==> config.mk <==
export PLATFORM = ihp-sg13g2
export DESIGN_NAME = lzw_dict_ctrl_flat
export DESIGN_NICKNAME = d
export VERILOG_FILES = /design/src/rtl/lzw_dict_pkg.sv /design/src/rtl/lzw_dict_ctrl_if.sv /design/src/rtl/lzw_code_alloc.sv /design/src/rtl/lzw_dict_ctrl.sv /design/src/flat_wrapper.sv
export SDC_FILE = /design/constraint.sdc
export NUM_CORES = 1
export LEC_CHECK = 0
export ABC_AREA = 1
export BUFFER_PORTS_ARGS = -buffer_cell sg13g2_buf_2
export CAP_MARGIN = 0
export CORE_ASPECT_RATIO = 0.7
export CORE_MARGIN = 17
export CORE_UTILIZATION = 40
export DETAILED_ROUTE_END_ITERATION = 6
export PLACE_DENSITY = 0.72
export SLEW_MARGIN = 5
export SYNTH_ARGS = -nofsm -noshare
export SYNTH_HDL_FRONTEND = slang
export SYNTH_SLANG_ARGS = --single-unit
==> constraint.sdc <==
create_clock -name clk -period 1.3 [get_ports clk]
set_input_delay 0.065 -clock clk [delete_from_list [all_inputs] [get_ports clk]]
set_output_delay 0.065 -clock clk [all_outputs]
set_load 0.02 [all_outputs]
==> src/rtl/lzw_dict_pkg.sv <==
// Shared types and defaults for the LZW dictionary controller.
// The optional LZW_DICT_STATS_EN build uses sat_inc32 for its event counters.
package lzw_dict_pkg;

  localparam int unsigned DEFAULT_KEY_WIDTH  = 64;
  localparam int unsigned DEFAULT_HASH_WIDTH = 12;
  localparam int unsigned DEFAULT_CODE_WIDTH = 12;
  localparam int unsigned DEFAULT_FIRST_CODE = 256;

  typedef enum logic [2:0] {
    S_IDLE,
    S_HT_RD,
    S_HT_CMP,
    S_HT_WR,
    S_CT_CMP,
    S_CT_WAIT,
    S_CT_WR,
    S_RESP
  } state_t;

  typedef struct packed {
    logic                          valid;
    logic [DEFAULT_KEY_WIDTH-1:0]  key;
    logic [DEFAULT_CODE_WIDTH-1:0] code;
  } ht_entry_t;

  function automatic logic [31:0] sat_inc32(input logic [31:0] v);
    return (v == '1) ? v : v + 32'd1;
  endfunction

endpackage

==> src/rtl/lzw_dict_ctrl_if.sv <==
// Request/response handshake between the LZW match engine and the dictionary controller.
interface lzw_dict_ctrl_if
  import lzw_dict_pkg::*;
#(
  parameter int unsigned KEY_WIDTH  = DEFAULT_KEY_WIDTH,
  parameter int unsigned HASH_WIDTH = DEFAULT_HASH_WIDTH,
  parameter int unsigned CODE_WIDTH = DEFAULT_CODE_WIDTH
) ();

  logic                  req_valid;
  logic                  req_ready;
  logic [KEY_WIDTH-1:0]  req_key;
  logic [HASH_WIDTH-1:0] req_hash;
  logic                  resp_valid;
  logic                  resp_ready;
  logic                  resp_hit;
  logic [CODE_WIDTH-1:0] resp_code;
  logic                  resp_ins;
  logic                  resp_ovf;

  modport master (
    output req_valid, req_key, req_hash, resp_ready,
    input  req_ready, resp_valid, resp_hit, resp_code, resp_ins, resp_ovf
  );

  modport slave (
    input  req_valid, req_key, req_hash, resp_ready,
    output req_ready, resp_valid, resp_hit, resp_code, resp_ins, resp_ovf
  );

endinterface

==> src/rtl/lzw_code_alloc.sv <==
// Next-code allocator: counts up from FIRST_CODE, saturates at the top code and flags dict_full.
module lzw_code_alloc #(
  parameter int unsigned CODE_WIDTH = 12,
  parameter int unsigned FIRST_CODE = 256
) (
  input  logic                  clk,
  input  logic                  rst,
  input  logic                  inc,
  output logic [CODE_WIDTH-1:0] next_code,
  output logic                  dict_full
);

  // Allocating the all-ones code sets dict_full instead of wrapping the counter.
  always_ff @(posedge clk or negedge rst) begin
    if (!rst) begin
      next_code <= CODE_WIDTH'(FIRST_CODE);
      dict_full <= 1'b0;
    end else if (inc && !dict_full) begin
      if (next_code == '1) begin
        dict_full <= 1'b1;
      end else begin
        next_code <= next_code + 1'b1;
      end
    end
  end

endmodule

==> src/rtl/lzw_dict_ctrl.sv <==
// LZW dictionary lookup/insert sequencer over the primary hash table and conflict table.
// Optional per-outcome event counters are built when LZW_DICT_STATS_EN is defined.
module lzw_dict_ctrl
  import lzw_dict_pkg::*;
#(
  parameter int unsigned KEY_WIDTH  = DEFAULT_KEY_WIDTH,
  parameter int unsigned HASH_WIDTH = DEFAULT_HASH_WIDTH,
  parameter int unsigned CODE_WIDTH = DEFAULT_CODE_WIDTH,
  parameter int unsigned FIRST_CODE = DEFAULT_FIRST_CODE
) (
  input  logic                            clk,
  input  logic                            rst,
  lzw_dict_ctrl_if.slave                  bus,
  output logic                            ht_rd,
  output logic                            ht_we,
  output logic [HASH_WIDTH-1:0]           ht_addr,
  output logic [KEY_WIDTH+CODE_WIDTH:0]   ht_wdata,
  input  logic [KEY_WIDTH+CODE_WIDTH:0]   ht_rdata,
  output logic                            ct_cs,
  output logic                            ct_we,
  output logic [KEY_WIDTH-1:0]            ct_data,
  output logic [HASH_WIDTH-1:0]           ct_code_in,
  input  logic                            ct_match,
  input  logic [HASH_WIDTH-1:0]           ct_code_out,
  input  logic                            ct_full,
  output logic                            dict_full
`ifdef LZW_DICT_STATS_EN
  ,
  output logic [31:0]                     stat_hits,
  output logic [31:0]                     stat_misses,
  output logic [31:0]                     stat_collisions,
  output logic [31:0]                     stat_overflows
`endif
);

  state_t                state_q, state_d;
  logic [KEY_WIDTH-1:0]  key_q, key_d;
  logic [HASH_WIDTH-1:0] hash_q, hash_d;
  logic                  hit_q, hit_d, ins_q, ins_d, ovf_q, ovf_d;
  logic [CODE_WIDTH-1:0] code_q, code_d;
  logic                  alloc_inc;
  logic [CODE_WIDTH-1:0] next_code;
  logic                  rd_valid;
  logic [KEY_WIDTH-1:0]  rd_key;
  logic [CODE_WIDTH-1:0] rd_code;

  assign {rd_valid, rd_key, rd_code} = ht_rdata;

  lzw_code_alloc #(
    .CODE_WIDTH (CODE_WIDTH),
    .FIRST_CODE (FIRST_CODE)
  ) u_alloc (
    .clk       (clk),
    .rst       (rst),
    .inc       (alloc_inc),
    .next_code (next_code),
    .dict_full (dict_full)
  );

  always_ff @(posedge clk or negedge rst) begin
    if (!rst) begin
      state_q <= S_IDLE;
      key_q   <= '0;
      hash_q  <= '0;
      hit_q   <= 1'b0;
      ins_q   <= 1'b0;
      ovf_q   <= 1'b0;
      code_q  <= '0;
    end else begin
      state_q <= state_d;
      key_q   <= key_d;
      hash_q  <= hash_d;
      hit_q   <= hit_d;
      ins_q   <= ins_d;
      ovf_q   <= ovf_d;
      code_q  <= code_d;
    end
  end

  always_comb begin
    state_d       = state_q;
    key_d         = key_q;
    hash_d        = hash_q;
    hit_d         = hit_q;
    ins_d         = ins_q;
    ovf_d         = ovf_q;
    code_d        = code_q;
    bus.req_ready = 1'b0;
    bus.resp_valid = 1'b0;
    ht_rd         = 1'b0;
    ht_we         = 1'b0;
    ht_addr       = hash_q;
    ht_wdata      = '0;
    ct_cs         = 1'b0;
    ct_we         = 1'b0;
    ct_data       = key_q;
    ct_code_in    = '0;
    alloc_inc     = 1'b0;
    unique case (state_q)
      S_IDLE: begin
        bus.req_ready = 1'b1;
        if (bus.req_valid) begin
          key_d   = bus.req_key;
          hash_d  = bus.req_hash;
          hit_d   = 1'b0;
          ins_d   = 1'b0;
          ovf_d   = 1'b0;
          code_d  = '0;
          state_d = S_HT_RD;
        end
      end
      S_HT_RD: begin
        ht_rd   = 1'b1;
        state_d = S_HT_CMP;
      end
      S_HT_CMP: begin
        if (rd_valid && rd_key == key_q) begin
          hit_d   = 1'b1;
          code_d  = rd_code;
          state_d = S_RESP;
        end else if (!rd_valid) begin
          if (!dict_full) begin
            state_d = S_HT_WR;
          end else begin
            ovf_d   = 1'b1;
            state_d = S_RESP;
          end
        end else begin
          state_d = S_CT_CMP;
        end
      end
      S_HT_WR: begin
        ht_we     = 1'b1;
        ht_wdata  = {1'b1, key_q, next_code};
        alloc_inc = 1'b1;
        ins_d     = 1'b1;
        code_d    = next_code;
        state_d   = S_RESP;
      end
      S_CT_CMP: begin
        ct_cs = 1'b1;
        if (ct_match) begin
          state_d = S_CT_WAIT;
        end else if (!ct_full && !dict_full) begin
          state_d = S_CT_WR;
        end else begin
          ovf_d   = 1'b1;
          state_d = S_RESP;
        end
      end
      S_CT_WAIT: begin
        // The conflict table's read data is registered, so the code arrives one cycle after CT_CMP.
        ct_cs   = 1'b1;
        hit_d   = 1'b1;
        code_d  = CODE_WIDTH'(ct_code_out);
        state_d = S_RESP;
      end
      S_CT_WR: begin
        ct_cs      = 1'b1;
        ct_we      = 1'b1;
        ct_code_in = HASH_WIDTH'(next_code);
        alloc_inc  = 1'b1;
        ins_d      = 1'b1;
        code_d     = next_code;
        state_d    = S_RESP;
      end
      S_RESP: begin
        bus.resp_valid = 1'b1;
        if (bus.resp_ready) state_d = S_IDLE;
      end
      default: state_d = S_IDLE;
    endcase
  end

  assign bus.resp_hit  = hit_q;
  assign bus.resp_code = code_q;
  assign bus.resp_ins  = ins_q;
  assign bus.resp_ovf  = ovf_q;

`ifdef LZW_DICT_STATS_EN
  logic enter_resp, enter_ct;
  assign enter_resp = (state_d == S_RESP) && (state_q != S_RESP);
  assign enter_ct   = (state_d == S_CT_CMP) && (state_q != S_CT_CMP);

  always_ff @(posedge clk or negedge rst) begin
    if (!rst) begin
      stat_hits       <= '0;
      stat_misses     <= '0;
      stat_collisions <= '0;
      stat_overflows  <= '0;
    end else begin
      if (enter_resp && hit_d)  stat_hits       <= sat_inc32(stat_hits);
      if (enter_resp && !hit_d) stat_misses     <= sat_inc32(stat_misses);
      if (enter_ct)             stat_collisions <= sat_inc32(stat_collisions);
      if (enter_resp && ovf_d)  stat_overflows  <= sat_inc32(stat_overflows);
    end
  end
`endif

endmodule

==> src/flat_wrapper.sv <==
// flat-port wrapper written by rule: the top's interface ports become plain ports
module lzw_dict_ctrl_flat import lzw_dict_pkg::*;
#(
  parameter int unsigned KEY_WIDTH  = DEFAULT_KEY_WIDTH,
  parameter int unsigned HASH_WIDTH = DEFAULT_HASH_WIDTH,
  parameter int unsigned CODE_WIDTH = DEFAULT_CODE_WIDTH,
  parameter int unsigned FIRST_CODE = DEFAULT_FIRST_CODE
)
  (clk, rst, ht_rd, ht_we, ht_addr, ht_wdata, ht_rdata, ct_cs, ct_we, ct_data, ct_code_in, ct_match, ct_code_out, ct_full, dict_full, bus_req_valid, bus_req_key, bus_req_hash, bus_resp_ready, bus_req_ready, bus_resp_valid, bus_resp_hit, bus_resp_code, bus_resp_ins, bus_resp_ovf);
  lzw_dict_ctrl_if #(.KEY_WIDTH(KEY_WIDTH), .HASH_WIDTH(HASH_WIDTH), .CODE_WIDTH(CODE_WIDTH)) bus_i ();
  input  logic clk;
  input  logic rst;
  output logic ht_rd;
  output logic ht_we;
  output logic [HASH_WIDTH-1:0] ht_addr;
  output logic [KEY_WIDTH+CODE_WIDTH:0] ht_wdata;
  input  logic [KEY_WIDTH+CODE_WIDTH:0] ht_rdata;
  output logic ct_cs;
  output logic ct_we;
  output logic [KEY_WIDTH-1:0] ct_data;
  output logic [HASH_WIDTH-1:0] ct_code_in;
  input  logic ct_match;
  input  logic [HASH_WIDTH-1:0] ct_code_out;
  input  logic ct_full;
  output logic dict_full;
  input wire logic [$bits(bus_i.req_valid)-1:0] bus_req_valid;
  input wire logic [$bits(bus_i.req_key)-1:0] bus_req_key;
  input wire logic [$bits(bus_i.req_hash)-1:0] bus_req_hash;
  input wire logic [$bits(bus_i.resp_ready)-1:0] bus_resp_ready;
  output wire logic [$bits(bus_i.req_ready)-1:0] bus_req_ready;
  output wire logic [$bits(bus_i.resp_valid)-1:0] bus_resp_valid;
  output wire logic [$bits(bus_i.resp_hit)-1:0] bus_resp_hit;
  output wire logic [$bits(bus_i.resp_code)-1:0] bus_resp_code;
  output wire logic [$bits(bus_i.resp_ins)-1:0] bus_resp_ins;
  output wire logic [$bits(bus_i.resp_ovf)-1:0] bus_resp_ovf;
  assign bus_i.req_valid = bus_req_valid;
  assign bus_i.req_key = bus_req_key;
  assign bus_i.req_hash = bus_req_hash;
  assign bus_i.resp_ready = bus_resp_ready;
  assign bus_req_ready = bus_i.req_ready;
  assign bus_resp_valid = bus_i.resp_valid;
  assign bus_resp_hit = bus_i.resp_hit;
  assign bus_resp_code = bus_i.resp_code;
  assign bus_resp_ins = bus_i.resp_ins;
  assign bus_resp_ovf = bus_i.resp_ovf;
  lzw_dict_ctrl #(.KEY_WIDTH(KEY_WIDTH), .HASH_WIDTH(HASH_WIDTH), .CODE_WIDTH(CODE_WIDTH), .FIRST_CODE(FIRST_CODE)) u_core (.clk(clk), .rst(rst), .bus(bus_i), .ht_rd(ht_rd), .ht_we(ht_we), .ht_addr(ht_addr), .ht_wdata(ht_wdata), .ht_rdata(ht_rdata), .ct_cs(ct_cs), .ct_we(ct_we), .ct_data(ct_data), .ct_code_in(ct_code_in), .ct_match(ct_match), .ct_code_out(ct_code_out), .ct_full(ct_full), .dict_full(dict_full));
endmodule
==> summary.txt, run 1 <==
LAYOUT
-------------------------------------------------------------------------------------------
Final Core Density                                                                   69.62%
Share of final-layout standard cells stronger than drive strength 1                  41.38%
Fill cell total of the finished layout                                                 1191
Nets                                                                                   1497
Number of antenna repair diodes                                                           0
Area Overhead vs Synth                                                               67.73%

TIMING
-------------------------------------------------------------------------------------------
Post-route worst setup slack                                                     -0.1012 ns
RSZ-0062 raised after global routing                                                   true
Fin crit period                                                                    1.401 ns
Measured slew at the worst slew-check pin                                         0.2751 ns
Number of max-fanout violations in the final report                                       1
Worst rel slew slack                                                                 89.03%
Fraction of the cycle the final worst path needs                                     107.8%
Number of endpoints with negative hold slack in the final report                          0
Clk_skew                                                                        0.004760 ns
Achievable frequency                                                              713.7 MHz
Final max-slew violation count                                                            0
Finish-stage setup viols                                                                 18

WORST SETUP PATH
-------------------------------------------------------------------------------------------
Critical-path top delay cell                                                   sg13g2_nand4_1
Flop-to-flop setup slack                                                           -0.10 ns
Critical Path Source Type                                                         flip-flop
Endpoint arrival time on the critical path                                          1.58 ns
Most numerous cell on the critical path                                        sg13g2_nand2_2
Crit-path max cell delay                                                            0.26 ns
Startpoint of the lowest-slack register-to-register path                       u_core.ct_data[44]
Crit path capture type                                                            flip-flop
Critical path type                                                             flip-flop to flip-flop
CP Max Fanout                                                                             5
Endpoint of the worst register-to-register path                                u_core.bus.resp_code[8]
Cell-by-cell listing of the critical path                                      xnor2_1, nand4_1, nor2_2, nand2_2, nor2_2, nand2_2, nand2_2, nand2b_2, buf_4, buf_8, nand3_1, nand2_1
Data required time at the worst endpoint                                            1.48 ns
R2r worst-path depth                                                                     12

CTS
-------------------------------------------------------------------------------------------
Cell at the root of the clock tree                                             sg13g2_buf_8
Sinks on the clock net                                                                  107
Number of clock buffers inserted by TritonCTS                                            17
Number of buffers on the longest clock path                                               2
CTS clk-pin slew, worst paths                                                       0.03 ns
H-tree lvl count                                                                          4
CTS tree                                                                               done
Source-to-sink clock delay at the later pin of the worst-skew pair                  0.30 ns

POWER AND IR DROP
-------------------------------------------------------------------------------------------
Power, Total                                                                       18.52 mW
Peak VDD IR                                                                        19.55 mV
Lkg Pwr                                                                            663.5 nW
PwrDens                                                                        1029 mW/mm^2

SYNTH
-------------------------------------------------------------------------------------------
Synthesized area                                                               0.01073 sq mm
Part of the Yosys area used for sequential elements                                  48.86%
Synth Register Bits                                                                     107
Syn_nets                                                                                887
Yosys warning count                                                                       1
Post-synthesis cell type count                                                           25
Avg Inst Size Synth                                                             14.98 sq um
Cells after Synth                                                                       716

FLOORPLANNING
-------------------------------------------------------------------------------------------
DIE WIDTH                                                                      229.7 microns
Area of the core region                                                        0.02585 sq mm
Die footprint                                                                  0.03929 sq mm
Number of well-tap cells placed                                                           0
Top-level port count                                                                    358
Vertical extent of the die                                                     171.0 microns
Initial standard-cell utilization of the core                                        41.51%
Row cnt                                                                                  35

GLOBAL ROUTING
-------------------------------------------------------------------------------------------
First-pass GRT wire length                                                         54.02 mm
Global routing usage summed across all routing layers                                12.31%
Maximum number of pins on one net before global-route repair                             17
Total grt overflow                                                                        0
Number of global-route vias before repair                                              7324
Initial antenna violation count                                                           0

ROUTE
-------------------------------------------------------------------------------------------
Antenna Nets Post-Route                                                                   0
Number of vias per cell after detailed routing                                        5.275
Metal4 Wirelength                                                                  1.296 mm
Number of design-rule violations left by the first detailed-router iteration            380
Highest metal layer used by the detailed router                                      Metal5
Final WL                                                                           38.64 mm
Number of remaining DRC errors                                                            0
Routed wl Metal3                                                                   17.32 mm
Routed wire length per instance                                                29.08 microns
Number of vias after detailed routing                                                  7011
Routed Metal2 length                                                               20.00 mm
Count of TritonRoute iterations in the first routing pass                                 4

HOLD PATH
-------------------------------------------------------------------------------------------
WHS Endpoint                                                                   u_core.state_q[2]
Startpoint of the most critical hold path                                      ht_rdata[76]
Worst Hold Depth                                                                          3
Type of the worst min-delay path                                               primary input to flip-flop

STATUS
-------------------------------------------------------------------------------------------
Run status                                                                     finished with violations
Violated checks                                                                max-fanout violations, negative setup slack

FLOW RUN
-------------------------------------------------------------------------------------------
Max-capacitance violation count                                                           0

PLACEMENT
-------------------------------------------------------------------------------------------
Final HPWL from detailed placement                                                 29.17 mm
Routability Congestion                                                               0.6190
Quantity of I/O buffers inserted on ports                                               357

-- cells by family (layout without fill, tap and decap cells) --
| family | count (synthesis) | in the layout | share of synthesized area (%) |
|---|---|---|---|
| muxes | 47 | 47 | 7.949 |
| and+or+nand+nor | 344 | 344 | 25.45 |
| xor gates and xnor gates | 32 | 32 | 4.330 |
| buffers and inverters | 105 | 718 | 6.275 |
| DFF | 107 | 107 | 48.86 |
| AOI/OAI and AO/OA | 81 | 81 | 7.131 |
-- layout by cell type (no fill, tap or decap), drive strengths merged --
cell type,count
nand4,2
nand2,104
xor2,17
a22oi,17
a21oi,37
inv,80
buf,562
xnor2,15
nor2b,45
nand3,23
o21ai,27
mux2,47
dfrbpq,107
nor2,150
dlygate4sd3,76
nor3,11
nand2b,9
-- layout make-up --
cell class	instances	area (sq um)	area share, %
flip-flops and latches	107	5273	29.30
inverters	75	451.8	2.511
clock inverters	5	27.22	0.1512
repair buffers	621	6369	35.39
multi-input cells	504	5126	28.48
clock buffers	17	749.3	4.164
-- cell usage after synthesis --
cell             instances  share of area, %
sg13g2_a21oi_1          37               3.1
sg13g2_a22oi_1          17               1.7
sg13g2_buf_1            22               1.5
sg13g2_buf_2             5              0.42
sg13g2_buf_4             2              0.27
sg13g2_buf_8             1              0.22
sg13g2_dfrbpq_1        107                49
sg13g2_inv_1            73               3.7
sg13g2_inv_2             1             0.068
sg13g2_inv_4             1              0.10
sg13g2_mux2_1           47               7.9
sg13g2_nand2_1          97               6.6
sg13g2_nand2_2           7              0.71
sg13g2_nand2b_1          6              0.51
sg13g2_nand2b_2          3              0.41
sg13g2_nand3_1          23               1.9
sg13g2_nand4_1           2              0.20
sg13g2_nor2_1          145               9.8
sg13g2_nor2_2            5              0.51
sg13g2_nor2b_1          45               3.8
sg13g2_nor3_1           10              0.85
sg13g2_nor3_2            1              0.15
sg13g2_o21ai_1          27               2.3
sg13g2_xnor2_1          15               2.0
sg13g2_xor2_1           17               2.3
-- through the flow --
stage	hold slack, ns	instance area, sq um	TNS, ns	setup slack, ns	cells
final	0.05669	18000	-1.165	-0.1012	1329
after CTS	0.01753	17400	-0.8063	-0.06171	1315
after floorplan	0.1620	10730	0	0.1024	716
after global placement	0.2407	15000	-4.620	-0.3327	1198
after detailed placement	0.2436	15000	-4.245	-0.3231	1198
after global routing	0.02806	18000	-3.711	-0.1989	1329
-- worst max-delay path by stage --
stage	from	to	slack (ns)	depth (start not counted)
after detailed placement	u_core.ct_data[24]	u_core.bus.resp_code[3]	-0.32	14
after CTS	u_core.ct_data[32]	u_core.bus.resp_code[10]	-0.06	15
after global routing	u_core.ct_data[12]	u_core.bus.resp_code[11]	-0.20	12
after global placement	u_core.ct_data[61]	u_core.bus.resp_code[6]	-0.33	13
after floorplan	u_core.state_q[1]	u_core.u_alloc.next_code[9]	0.10	9
final	u_core.ct_data[44]	u_core.bus.resp_code[8]	-0.10	12
-- metal layers --
layer,global-route usage (%),vias to the layer above
Metal3,20.54,160
Metal2,29.26,3261
Metal1,-,3588
Metal4,0.3927,2
Metal5,0,-
-- flip-flops by register name, indices dropped and copies added, names as in the netlist --
signal	count
u_core.bus.resp_ovf	1
u_core.u_alloc.next_code	12
u_core.u_alloc.dict_full	1
u_core.bus.resp_ins	1
u_core.ht_addr	12
u_core.state_q	3
u_core.ct_data	64
u_core.bus.resp_code	12
u_core.bus.resp_hit	1
-- worst max-delay path: cells and delay by family (launching register included) --
kind / cells / cell delay [ns]
and+or+nand+nor: 9 / 0.81
DFF: 1 / 0.20
xor gates and xnor gates: 1 / 0.10
buffers and inverters: 2 / 0.17
-- power breakdown --
group,internal (mW),switching [mW]
Clock,1.85,0.980
Combinational,4.00,4.68
Sequential,6.42,0.577
Total,12.3,6.24
-- repair_timing --
| item | in CTS | in global routing |
|---|---|---|
| pin swaps | 19 | 28 |
| hold buffers | 76 | 0 |
| setup buffers | 20 | 18 |
| resized for setup | 63 | 96 |
| setup endpoints to repair | 102 | 131 |
| hold endpoints to repair | 76 | 0 |
No activity file was read; power rests on OpenSTA's default activity.
==> run 2: changes to the inputs <==
--- a/config.mk
+++ b/config.mk
@@ -13,6 +13,7 @@
 export CORE_UTILIZATION = 40
 export DETAILED_ROUTE_END_ITERATION = 6
 export PLACE_DENSITY = 0.72
+export SKIP_LAST_GASP = 1
 export SLEW_MARGIN = 5
 export SYNTH_ARGS = -nofsm -noshare
 export SYNTH_HDL_FRONTEND = slang
==> constraint.sdc (replaced) <==
create_clock -name clk -period 1.3 [get_ports clk]
set_input_delay 0.26 -clock clk [delete_from_list [all_inputs] [get_ports clk]]
set_output_delay 0.26 -clock clk [all_outputs]
set_load 0.02 [all_outputs]
==> run 2 against run 1 <==
- global-route usage decreased by 0.75 points
- critical endpoint is now ht_wdata[2]
- hold slack better by 0.086 ns
- die area is the same
- wire length decreased by 6.1%
- clock skew up 0.0042 ns
- clock power about the same
- fmax about the same
- the run still ends with max-fanout violations, negative setup slack unresolved
- core utilization fell by 3.0 points
- via count shrank 6.3%
==> summary.txt, run 2 (same netlist as run 1, synthesis figures left out) <==
STATUS
-------------------------------------------------------------------------------------------
Run status                                                                     finished with violations
Violated checks                                                                max-fanout violations, negative setup slack

ROUTE
-------------------------------------------------------------------------------------------
Number of design-rule violations left by the first detailed-router iteration            367   -3.4%
Routed Metal2 length                                                               18.61 mm   -6.9%
Routed wire length per instance                                                28.72 microns   -1.2%
Number of vias after detailed routing                                                  6569   -6.3%
Final WL                                                                           36.27 mm   -6.1%
Routed wl Metal3                                                                   16.97 mm   -2.0%
Number of remaining DRC errors                                                            0   unchanged
Antenna Nets Post-Route                                                                   0   unchanged
Count of TritonRoute iterations in the first routing pass                                 4   unchanged
Metal4 Wirelength                                                               687 microns   -47%
Number of vias per cell after detailed routing                                        5.201   -1.4%

PLACEMENT
-------------------------------------------------------------------------------------------
Instance area after placement                                                  0.01513 sq mm   +0.87%
Final HPWL from detailed placement                                                 29.37 mm   +0.67%
Routability Congestion                                                               0.6148   -0.68%
Quantity of I/O buffers inserted on ports                                               357   unchanged
Number of placed cells counting well taps                                              1204   +0.50%

LAYOUT
-------------------------------------------------------------------------------------------
Fill cell total of the finished layout                                                 1300   +9.2%
Final cell area excluding filler cells                                         0.01723 sq mm   -4.3%
Number of antenna repair diodes                                                           0   unchanged
Number of standard cells in the final layout excluding fillers                         1263   -5.0%
Flip-flop count of the largest register after layout                                     64   unchanged
Most frequent cells in the layout                                              365 x sg13g2_buf_2, 140 x sg13g2_buf_1, 115 x sg13g2_nor2_1
Most common cell after layout, fill and taps aside                             sg13g2_buf_2
Area Overhead vs Synth                                                               60.58%
Share of final-layout standard cells stronger than drive strength 1                  46.08%   +4.7 points
Area used by multi-input combinational logic                                   0.005207 sq mm   +1.6%
Area occupied by registers                                                     0.005273 sq mm   unchanged
Nets                                                                                   1431   -4.4%

FLOORPLANNING
-------------------------------------------------------------------------------------------
Initial standard-cell utilization of the core                                        41.51%   unchanged
Area of the core region                                                        0.02585 sq mm   unchanged
Row cnt                                                                                  35   unchanged
Vertical extent of the die                                                     171.0 microns   unchanged
Number of well-tap cells placed                                                           0   unchanged
Top-level port count                                                                    358   unchanged
DIE WIDTH                                                                      229.7 microns   unchanged
Die footprint                                                                  0.03929 sq mm   unchanged

TIMING
-------------------------------------------------------------------------------------------
Fin crit period                                                                    1.401 ns   -0.0002570 ns
Finish-stage setup viols                                                                109   +91
Fraction of the cycle the final worst path needs                                     107.8%   about the same
Achievable frequency                                                              713.8 MHz   about the same
Post-route worst setup slack                                                     -0.1009 ns   +0.0002570 ns
Number of endpoints with negative hold slack in the final report                          0   unchanged
Number of max-fanout violations in the final report                                       1   unchanged
RSZ-0062 raised after global routing                                                   true
Clk_skew                                                                        0.008969 ns   +0.004209 ns
Final max-slew violation count                                                            0   unchanged
Measured slew at the worst slew-check pin                                         0.2674 ns   -0.007683 ns
Worst rel slew slack                                                                 89.34%   +0.31 points

WORST SETUP PATH
-------------------------------------------------------------------------------------------
Data required time at the worst endpoint                                            1.04 ns   -0.44 ns
Crit path capture type                                                           output pin
Startpoint of the lowest-slack register-to-register path                       u_core.ct_data[30]
Flop-to-flop setup slack                                                           -0.08 ns   +0.02 ns
Endpoint of the worst register-to-register path                                u_core.bus.resp_code[3]
Critical Path Source Type                                                         flip-flop
Endpoint arrival time on the critical path                                          1.14 ns   -0.44 ns
Critical path type                                                             flip-flop to output pin
R2r worst-path depth                                                                     15   +3
CP Max Fanout                                                                             5   unchanged

CTS
-------------------------------------------------------------------------------------------
Number of clock buffers inserted by TritonCTS                                            17   unchanged
Cts hold-fix bufs                                                                         0   -100%
H-tree lvl count                                                                          4   unchanged
Number of buffers on the longest clock path                                               2   unchanged
CTS tree                                                                               done
CTS clk-pin slew, worst paths                                                       0.03 ns   about the same
Cell at the root of the clock tree                                             sg13g2_buf_8
Sinks on the clock net                                                                  107   unchanged
Source-to-sink clock delay at the later pin of the worst-skew pair                  0.30 ns   about the same

POWER AND IR DROP
-------------------------------------------------------------------------------------------
PwrDens                                                                        1088 mW/mm^2   +5.8%
Cell Int Power                                                                     12.46 mW   +1.4%
Part of the total power dissipated in combinational logic                             47.3%   +0.4 points
Total net switching power                                                          6.294 mW   +0.92%
Lkg Pwr                                                                            683.2 nW   +3.0%
Peak VDD IR                                                                        21.08 mV   +7.8%
Clock share of power                                                                  15.3%   about the same
Switching Share                                                                      33.56%   -0.11 points
Relative contribution of sequential cells to total power                              37.4%   -0.4 points

HOLD PATH
-------------------------------------------------------------------------------------------
Type of the worst min-delay path                                               primary input to flip-flop
Worst Hold Depth                                                                          3   unchanged
Startpoint of the most critical hold path                                      bus_req_key[30]
WHS Endpoint                                                                   u_core.ct_data[30]

GLOBAL ROUTING
-------------------------------------------------------------------------------------------
Initial antenna violation count                                                           0   unchanged
First-pass GRT wire length                                                         50.95 mm   -5.7%
Global routing usage summed across all routing layers                                11.56%   -0.75 points
Maximum number of pins on one net before global-route repair                             17   unchanged
Total grt overflow                                                                        0   unchanged
Number of global-route vias before repair                                              6969   -4.8%

FLOW RUN
-------------------------------------------------------------------------------------------
Max-capacitance violation count                                                           0   unchanged

-- run 2: cell count changes in the layout (fill, tap and decap cells not counted), sizes merged --
cell         delta
dlygate4sd3    -76
buf            +10
-- run 2: power by group through the flow --
stage	sequential, mW	clock, mW	combinational [mW]
final	7.02	2.86	8.87
after detailed placement	6.98	0	7.49
after floorplan	7.69	0	3.28
after CTS	6.98	2.90	8.13
after global placement	6.96	0	7.40
after global routing	7.13	3.02	9.49
-- run 2: worst max-delay path by stage --
stage	slack [ns]	to	cells past startpoint	startpoint
floorplan	0.04	ht_wdata[10]	7	u_core.state_q[1]
global placement	-0.42	u_core.bus.resp_code[5]	15	ht_rdata[42]
detailed placement	-0.44	u_core.bus.resp_code[3]	15	ht_rdata[32]
CTS	-0.13	ht_wdata[39]	8	u_core.state_q[1]
global route	-0.20	ht_wdata[10]	8	u_core.state_q[1]
finish	-0.10	ht_wdata[2]	8	u_core.state_q[1]
-- run 2: critical path: stages, from the launching register on --
cell and delay (ns):
sg13g2_dfrbpq_2 0.20, sg13g2_nand2_2 0.05, sg13g2_nor2_2 0.10, sg13g2_inv_2 0.07, sg13g2_buf_8 0.09, sg13g2_buf_2 0.09
sg13g2_buf_8 0.08, sg13g2_nor2_2 0.05, sg13g2_buf_2 0.11
-- run 2: what timing repair did --
item | 4_1_cts | 5_1_grt
hold endpoints to repair | 0 | 0
resized for setup | 96 | 115
cloned | 0 | 0
pin swaps | 16 | 23
setup endpoints to repair | 104 | 198
setup buffers | 24 | 17
-- run 2: final cells by class --
type,count,area share [%]
multi-input cells,504,30.23
flip-flops and latches,107,30.61
clock inverters,5,0.1580
inverters,75,2.643
repair buffers,555,32.02
clock buffers,17,4.350
-- run 2: metal layers --
metal | GRT usage [%] | vias to the layer above | part of all wire (%)
Metal1 | - | 3445 | -
Metal5 | 0 | - | 0
Metal3 | 20.29 | 110 | 47
Metal2 | 26.50 | 3014 | 51
Metal4 | 0.06732 | 0 | 1.9
-- run 2: metrics by stage --
stage | TNS [ns] | total power [mW] | hold WS, ns | util, % | setup slack [ns]
floorplan | 0 | 10.97 | 0.2615 | - | 0.04195
global placement | -5.952 | 14.36 | 0.2737 | 58.54 | -0.4242
detailed placement | -6.005 | 14.47 | 0.2837 | 58.54 | -0.4408
CTS | -11.52 | 18.01 | 0.1185 | 64.06 | -0.1299
global route | -18.71 | 19.64 | 0.1157 | 66.66 | -0.2049
finish | -6.055 | 18.75 | 0.1425 | 66.66 | -0.1009
==> run 3: changes to the inputs <==
--- a/config.mk
+++ b/config.mk
@@ -8,11 +8,11 @@
 export ABC_AREA = 1
 export BUFFER_PORTS_ARGS = -buffer_cell sg13g2_buf_2
 export CAP_MARGIN = 0
-export CORE_ASPECT_RATIO = 0.7
+export CORE_ASPECT_RATIO = 1.25
 export CORE_MARGIN = 17
 export CORE_UTILIZATION = 40
 export DETAILED_ROUTE_END_ITERATION = 6
-export PLACE_DENSITY = 0.72
+export PLACE_DENSITY_LB_ADDON = 0.3
 export SKIP_LAST_GASP = 1
 export SLEW_MARGIN = 5
 export SYNTH_ARGS = -nofsm -noshare
==> run 3 against run 2 <==
- the flow still finishes with violations (max-fanout violations, negative setup slack)
- die area shrank 0.27%
- combinational power shrank 1%
- register-to-register slack gained 0.07 ns
- sequential power is essentially flat
- fmax grew 3.7%
- hold slack lost 0.0020 ns
- clock skew shrank 0.0036 ns
- power shrank 0.70%
- non-clock buffer count shrank 6
- critical endpoint is now ht_wdata[55]
- largest power group unchanged
==> summary.txt, run 3 (same netlist as run 1, synthesis figures left out) <==
STATUS
-------------------------------------------------------------------------------------------
Run status                                                                     finished with violations
Violated checks                                                                max-fanout violations, negative setup slack

TIMING
-------------------------------------------------------------------------------------------
Number of max-fanout violations in the final report                                       1   unchanged
Finish-stage setup viols                                                                 76   -30%
Fraction of the cycle the final worst path needs                                     103.9%   -3.8 points
Worst rel slew slack                                                                 89.93%   +0.60 points
Clk_skew                                                                        0.005334 ns   -0.003635 ns
Fin crit period                                                                    1.351 ns   -0.04962 ns
RSZ-0062 raised after global routing                                                   true
Post-route worst setup slack                                                    -0.05131 ns   +0.04962 ns
Achievable frequency                                                              740.0 MHz   +3.7%
Number of endpoints with negative hold slack in the final report                          0   unchanged
Final max-slew violation count                                                            0   unchanged
TNS Setup                                                                         -2.324 ns   +3.731 ns
Hold Slack                                                                        0.1404 ns   -0.002038 ns
Measured slew at the worst slew-check pin                                         0.2525 ns   -0.01493 ns

WORST SETUP PATH
-------------------------------------------------------------------------------------------
Worst Setup EP                                                                 ht_wdata[55]
Endpoint of the worst register-to-register path                                u_core.u_alloc.next_code[9]
Crit-path max cell delay                                                            0.20 ns   about the same
R2r worst-path depth                                                                     13   -2
Cell family with most CP delay                                                 buffers and inverters
Startpoint of the lowest-slack register-to-register path                       u_core.u_alloc.next_code[1]
Critical path type                                                             flip-flop to output pin
Start point of the critical path                                               u_core.state_q[1]
Cell-by-cell listing of the critical path                                      nand2_2, nor2_2, inv_4, buf_16, buf_2, nor2b_1, buf_2
Most numerous cell on the critical path                                        sg13g2_buf_2
Critical Path Source Type                                                         flip-flop
Critical Path Stages                                                                      7   -1
Number of buffer and inverter instances along the worst setup path                        4   -1
Endpoint arrival time on the critical path                                          1.09 ns   -0.05 ns
CP Max Fanout                                                                             6   +1
Data required time at the worst endpoint                                            1.04 ns   about the same
Crit path capture type                                                           output pin
Flop-to-flop setup slack                                                           -0.01 ns   +0.07 ns
Critical-path top delay cell                                                   sg13g2_dfrbpq_2

GLOBAL ROUTING
-------------------------------------------------------------------------------------------
Number of global-route vias before repair                                              6810   -2.3%
Initial antenna violation count                                                           0   unchanged
Total grt overflow                                                                        0   unchanged
Global routing usage summed across all routing layers                                11.47%   -0.090 points
First-pass GRT wire length                                                         49.93 mm   -2.0%
Maximum number of pins on one net before global-route repair                             17   unchanged

CTS
-------------------------------------------------------------------------------------------
Source-to-sink clock delay at the later pin of the worst-skew pair                  0.30 ns   about the same
Number of clock buffers inserted by TritonCTS                                            17   unchanged
Cell at the root of the clock tree                                             sg13g2_buf_8
CTS clk-pin slew, worst paths                                                       0.03 ns   about the same
H-tree lvl count                                                                          4   unchanged
Number of buffers on the longest clock path                                               2   unchanged
Cts hold-fix bufs                                                                         0   unchanged
CTS tree                                                                               done
Sinks on the clock net                                                                  107   unchanged

LAYOUT
-------------------------------------------------------------------------------------------
Area Overhead vs Synth                                                               60.34%
Number of antenna repair diodes                                                           0   unchanged
Final cell area excluding filler cells                                         0.01720 sq mm   -0.15%
Number of standard cells in the final layout excluding fillers                         1257   -0.48%
Nets                                                                                   1425   -0.42%
Most common cell after layout, fill and taps aside                             sg13g2_buf_2
Most frequent cells in the layout                                              361 x sg13g2_buf_2, 141 x sg13g2_buf_1, 96 x sg13g2_nor2_1
Flip-flop count of the largest register after layout                                     64   unchanged
Share of final-layout standard cells stronger than drive strength 1                  47.97%   +1.9 points

POWER AND IR DROP
-------------------------------------------------------------------------------------------
PwrDens                                                                        1082 mW/mm^2   -0.56%
Peak VDD IR                                                                        22.43 mV   +6.4%
Lkg Pwr                                                                            685.9 nW   +0.40%

ROUTE
-------------------------------------------------------------------------------------------
Number of design-rule violations left by the first detailed-router iteration            377   +2.7%
Routed wire length per instance                                                28.06 microns   -2.3%
Number of remaining DRC errors                                                            0   unchanged
Final WL                                                                           35.27 mm   -2.8%
Number of vias per cell after detailed routing                                        5.325   +2.4%
Number of vias after detailed routing                                                  6694   +1.9%
Antenna Nets Post-Route                                                                   0   unchanged
Count of TritonRoute iterations in the first routing pass                                 5   +1

FLOW RUN
-------------------------------------------------------------------------------------------
Max-capacitance violation count                                                           0   unchanged

FLOORPLANNING
-------------------------------------------------------------------------------------------
Die footprint                                                                  0.03918 sq mm   -0.27%
Top-level port count                                                                    358   unchanged
DIE WIDTH                                                                      180.5 microns   -21%
Initial standard-cell utilization of the core                                        41.38%   -0.12 points
Vertical extent of the die                                                     217.1 microns   +27%
Number of well-tap cells placed                                                           0   unchanged
Area of the core region                                                        0.02592 sq mm   +0.30%
Row cnt                                                                                  47   +34%

HOLD PATH
-------------------------------------------------------------------------------------------
Type of the worst min-delay path                                               primary input to flip-flop

PLACEMENT
-------------------------------------------------------------------------------------------
Worst setup slack before clock tree synthesis                                    -0.2062 ns   +0.2345 ns
Routability Congestion                                                               0.6280   +2.1%
Quantity of I/O buffers inserted on ports                                               357   unchanged
Instance area after placement                                                  0.01508 sq mm   -0.30%
Number of placed cells counting well taps                                              1210   +0.50%
Final HPWL from detailed placement                                                 28.87 mm   -1.7%

[run 3: worst min path at each step]
stage	cells after the start	start	end	slack, ns
final	3	bus_req_key[53]	u_core.ct_data[53]	0.14
after CTS	3	bus_req_key[1]	u_core.ct_data[1]	0.12
after floorplan	2	u_core.u_alloc.next_code[5]	u_core.u_alloc.next_code[5]	0.26
after global routing	3	bus_req_key[20]	u_core.ct_data[20]	0.11
after global placement	2	u_core.u_alloc.next_code[5]	u_core.u_alloc.next_code[5]	0.27
after detailed placement	2	u_core.bus.resp_ovf	u_core.bus.resp_ovf	0.29
[run 3: where the power goes]
part	switching, mW	internal (mW)
sequential	0.575	6.44
clock	0.983	1.85
combinational	4.62	4.15
[run 3: area by class of cell]
| class | instances | area, sq um |
|---|---|---|
| fill | 1331 | 8722 |
| sequential | 107 | 5285 |
| multi-input combinational | 504 | 5278 |
| clock buffer | 17 | 749.3 |
| timing repair buffer | 549 | 5412 |
| inverter | 75 | 450.0 |
| clock inverter | 5 | 27.22 |
[run 3: metrics by stage]
| stage | power, mW | utilization (%) |
|---|---|---|
| detailed placement | 14.32 | 58.19 |
| floorplan | 10.97 | - |
| finish | 18.62 | 66.36 |
| global route | 19.53 | 66.36 |
| global placement | 14.21 | 58.19 |
| CTS | 17.63 | 62.83 |
[run 3: repair_timing]
| action | 4_1_cts | 5_1_grt |
|---|---|---|
| setup endpoints to repair | 103 | 186 |
| gates cloned | 0 | 0 |
| pin swaps | 2 | 41 |
| gates resized for setup | 55 | 172 |
| setup buffers | 9 | 18 |
[run 3: worst register-to-register path, stage by stage, from the launching register on]
cell	delay, ns
sg13g2_dfrbpq_1	0.18
sg13g2_nand3_1	0.12
sg13g2_nor2_2	0.10
sg13g2_nand2_2	0.07
sg13g2_nor2_2	0.07
sg13g2_nand2_2	0.06
sg13g2_nor2_2	0.07
sg13g2_nand2_2	0.07
sg13g2_nor2_2	0.08
sg13g2_nand2b_2	0.06
sg13g2_nand2_2	0.09
sg13g2_buf_1	0.11
sg13g2_nor2_2	0.04
sg13g2_xnor2_1	0.08
[run 3: metal layers]
| layer | GRT usage, % | routed length [microns] | vias to the layer above |
|---|---|---|---|
| Metal1 | - | - | 3437 |
| Metal2 | 28.97 | 18620 | 3037 |
| Metal3 | 17.86 | 15030 | 216 |
| Metal4 | 0.4099 | 1617 | 4 |
| Metal5 | 0 | 9 | - |
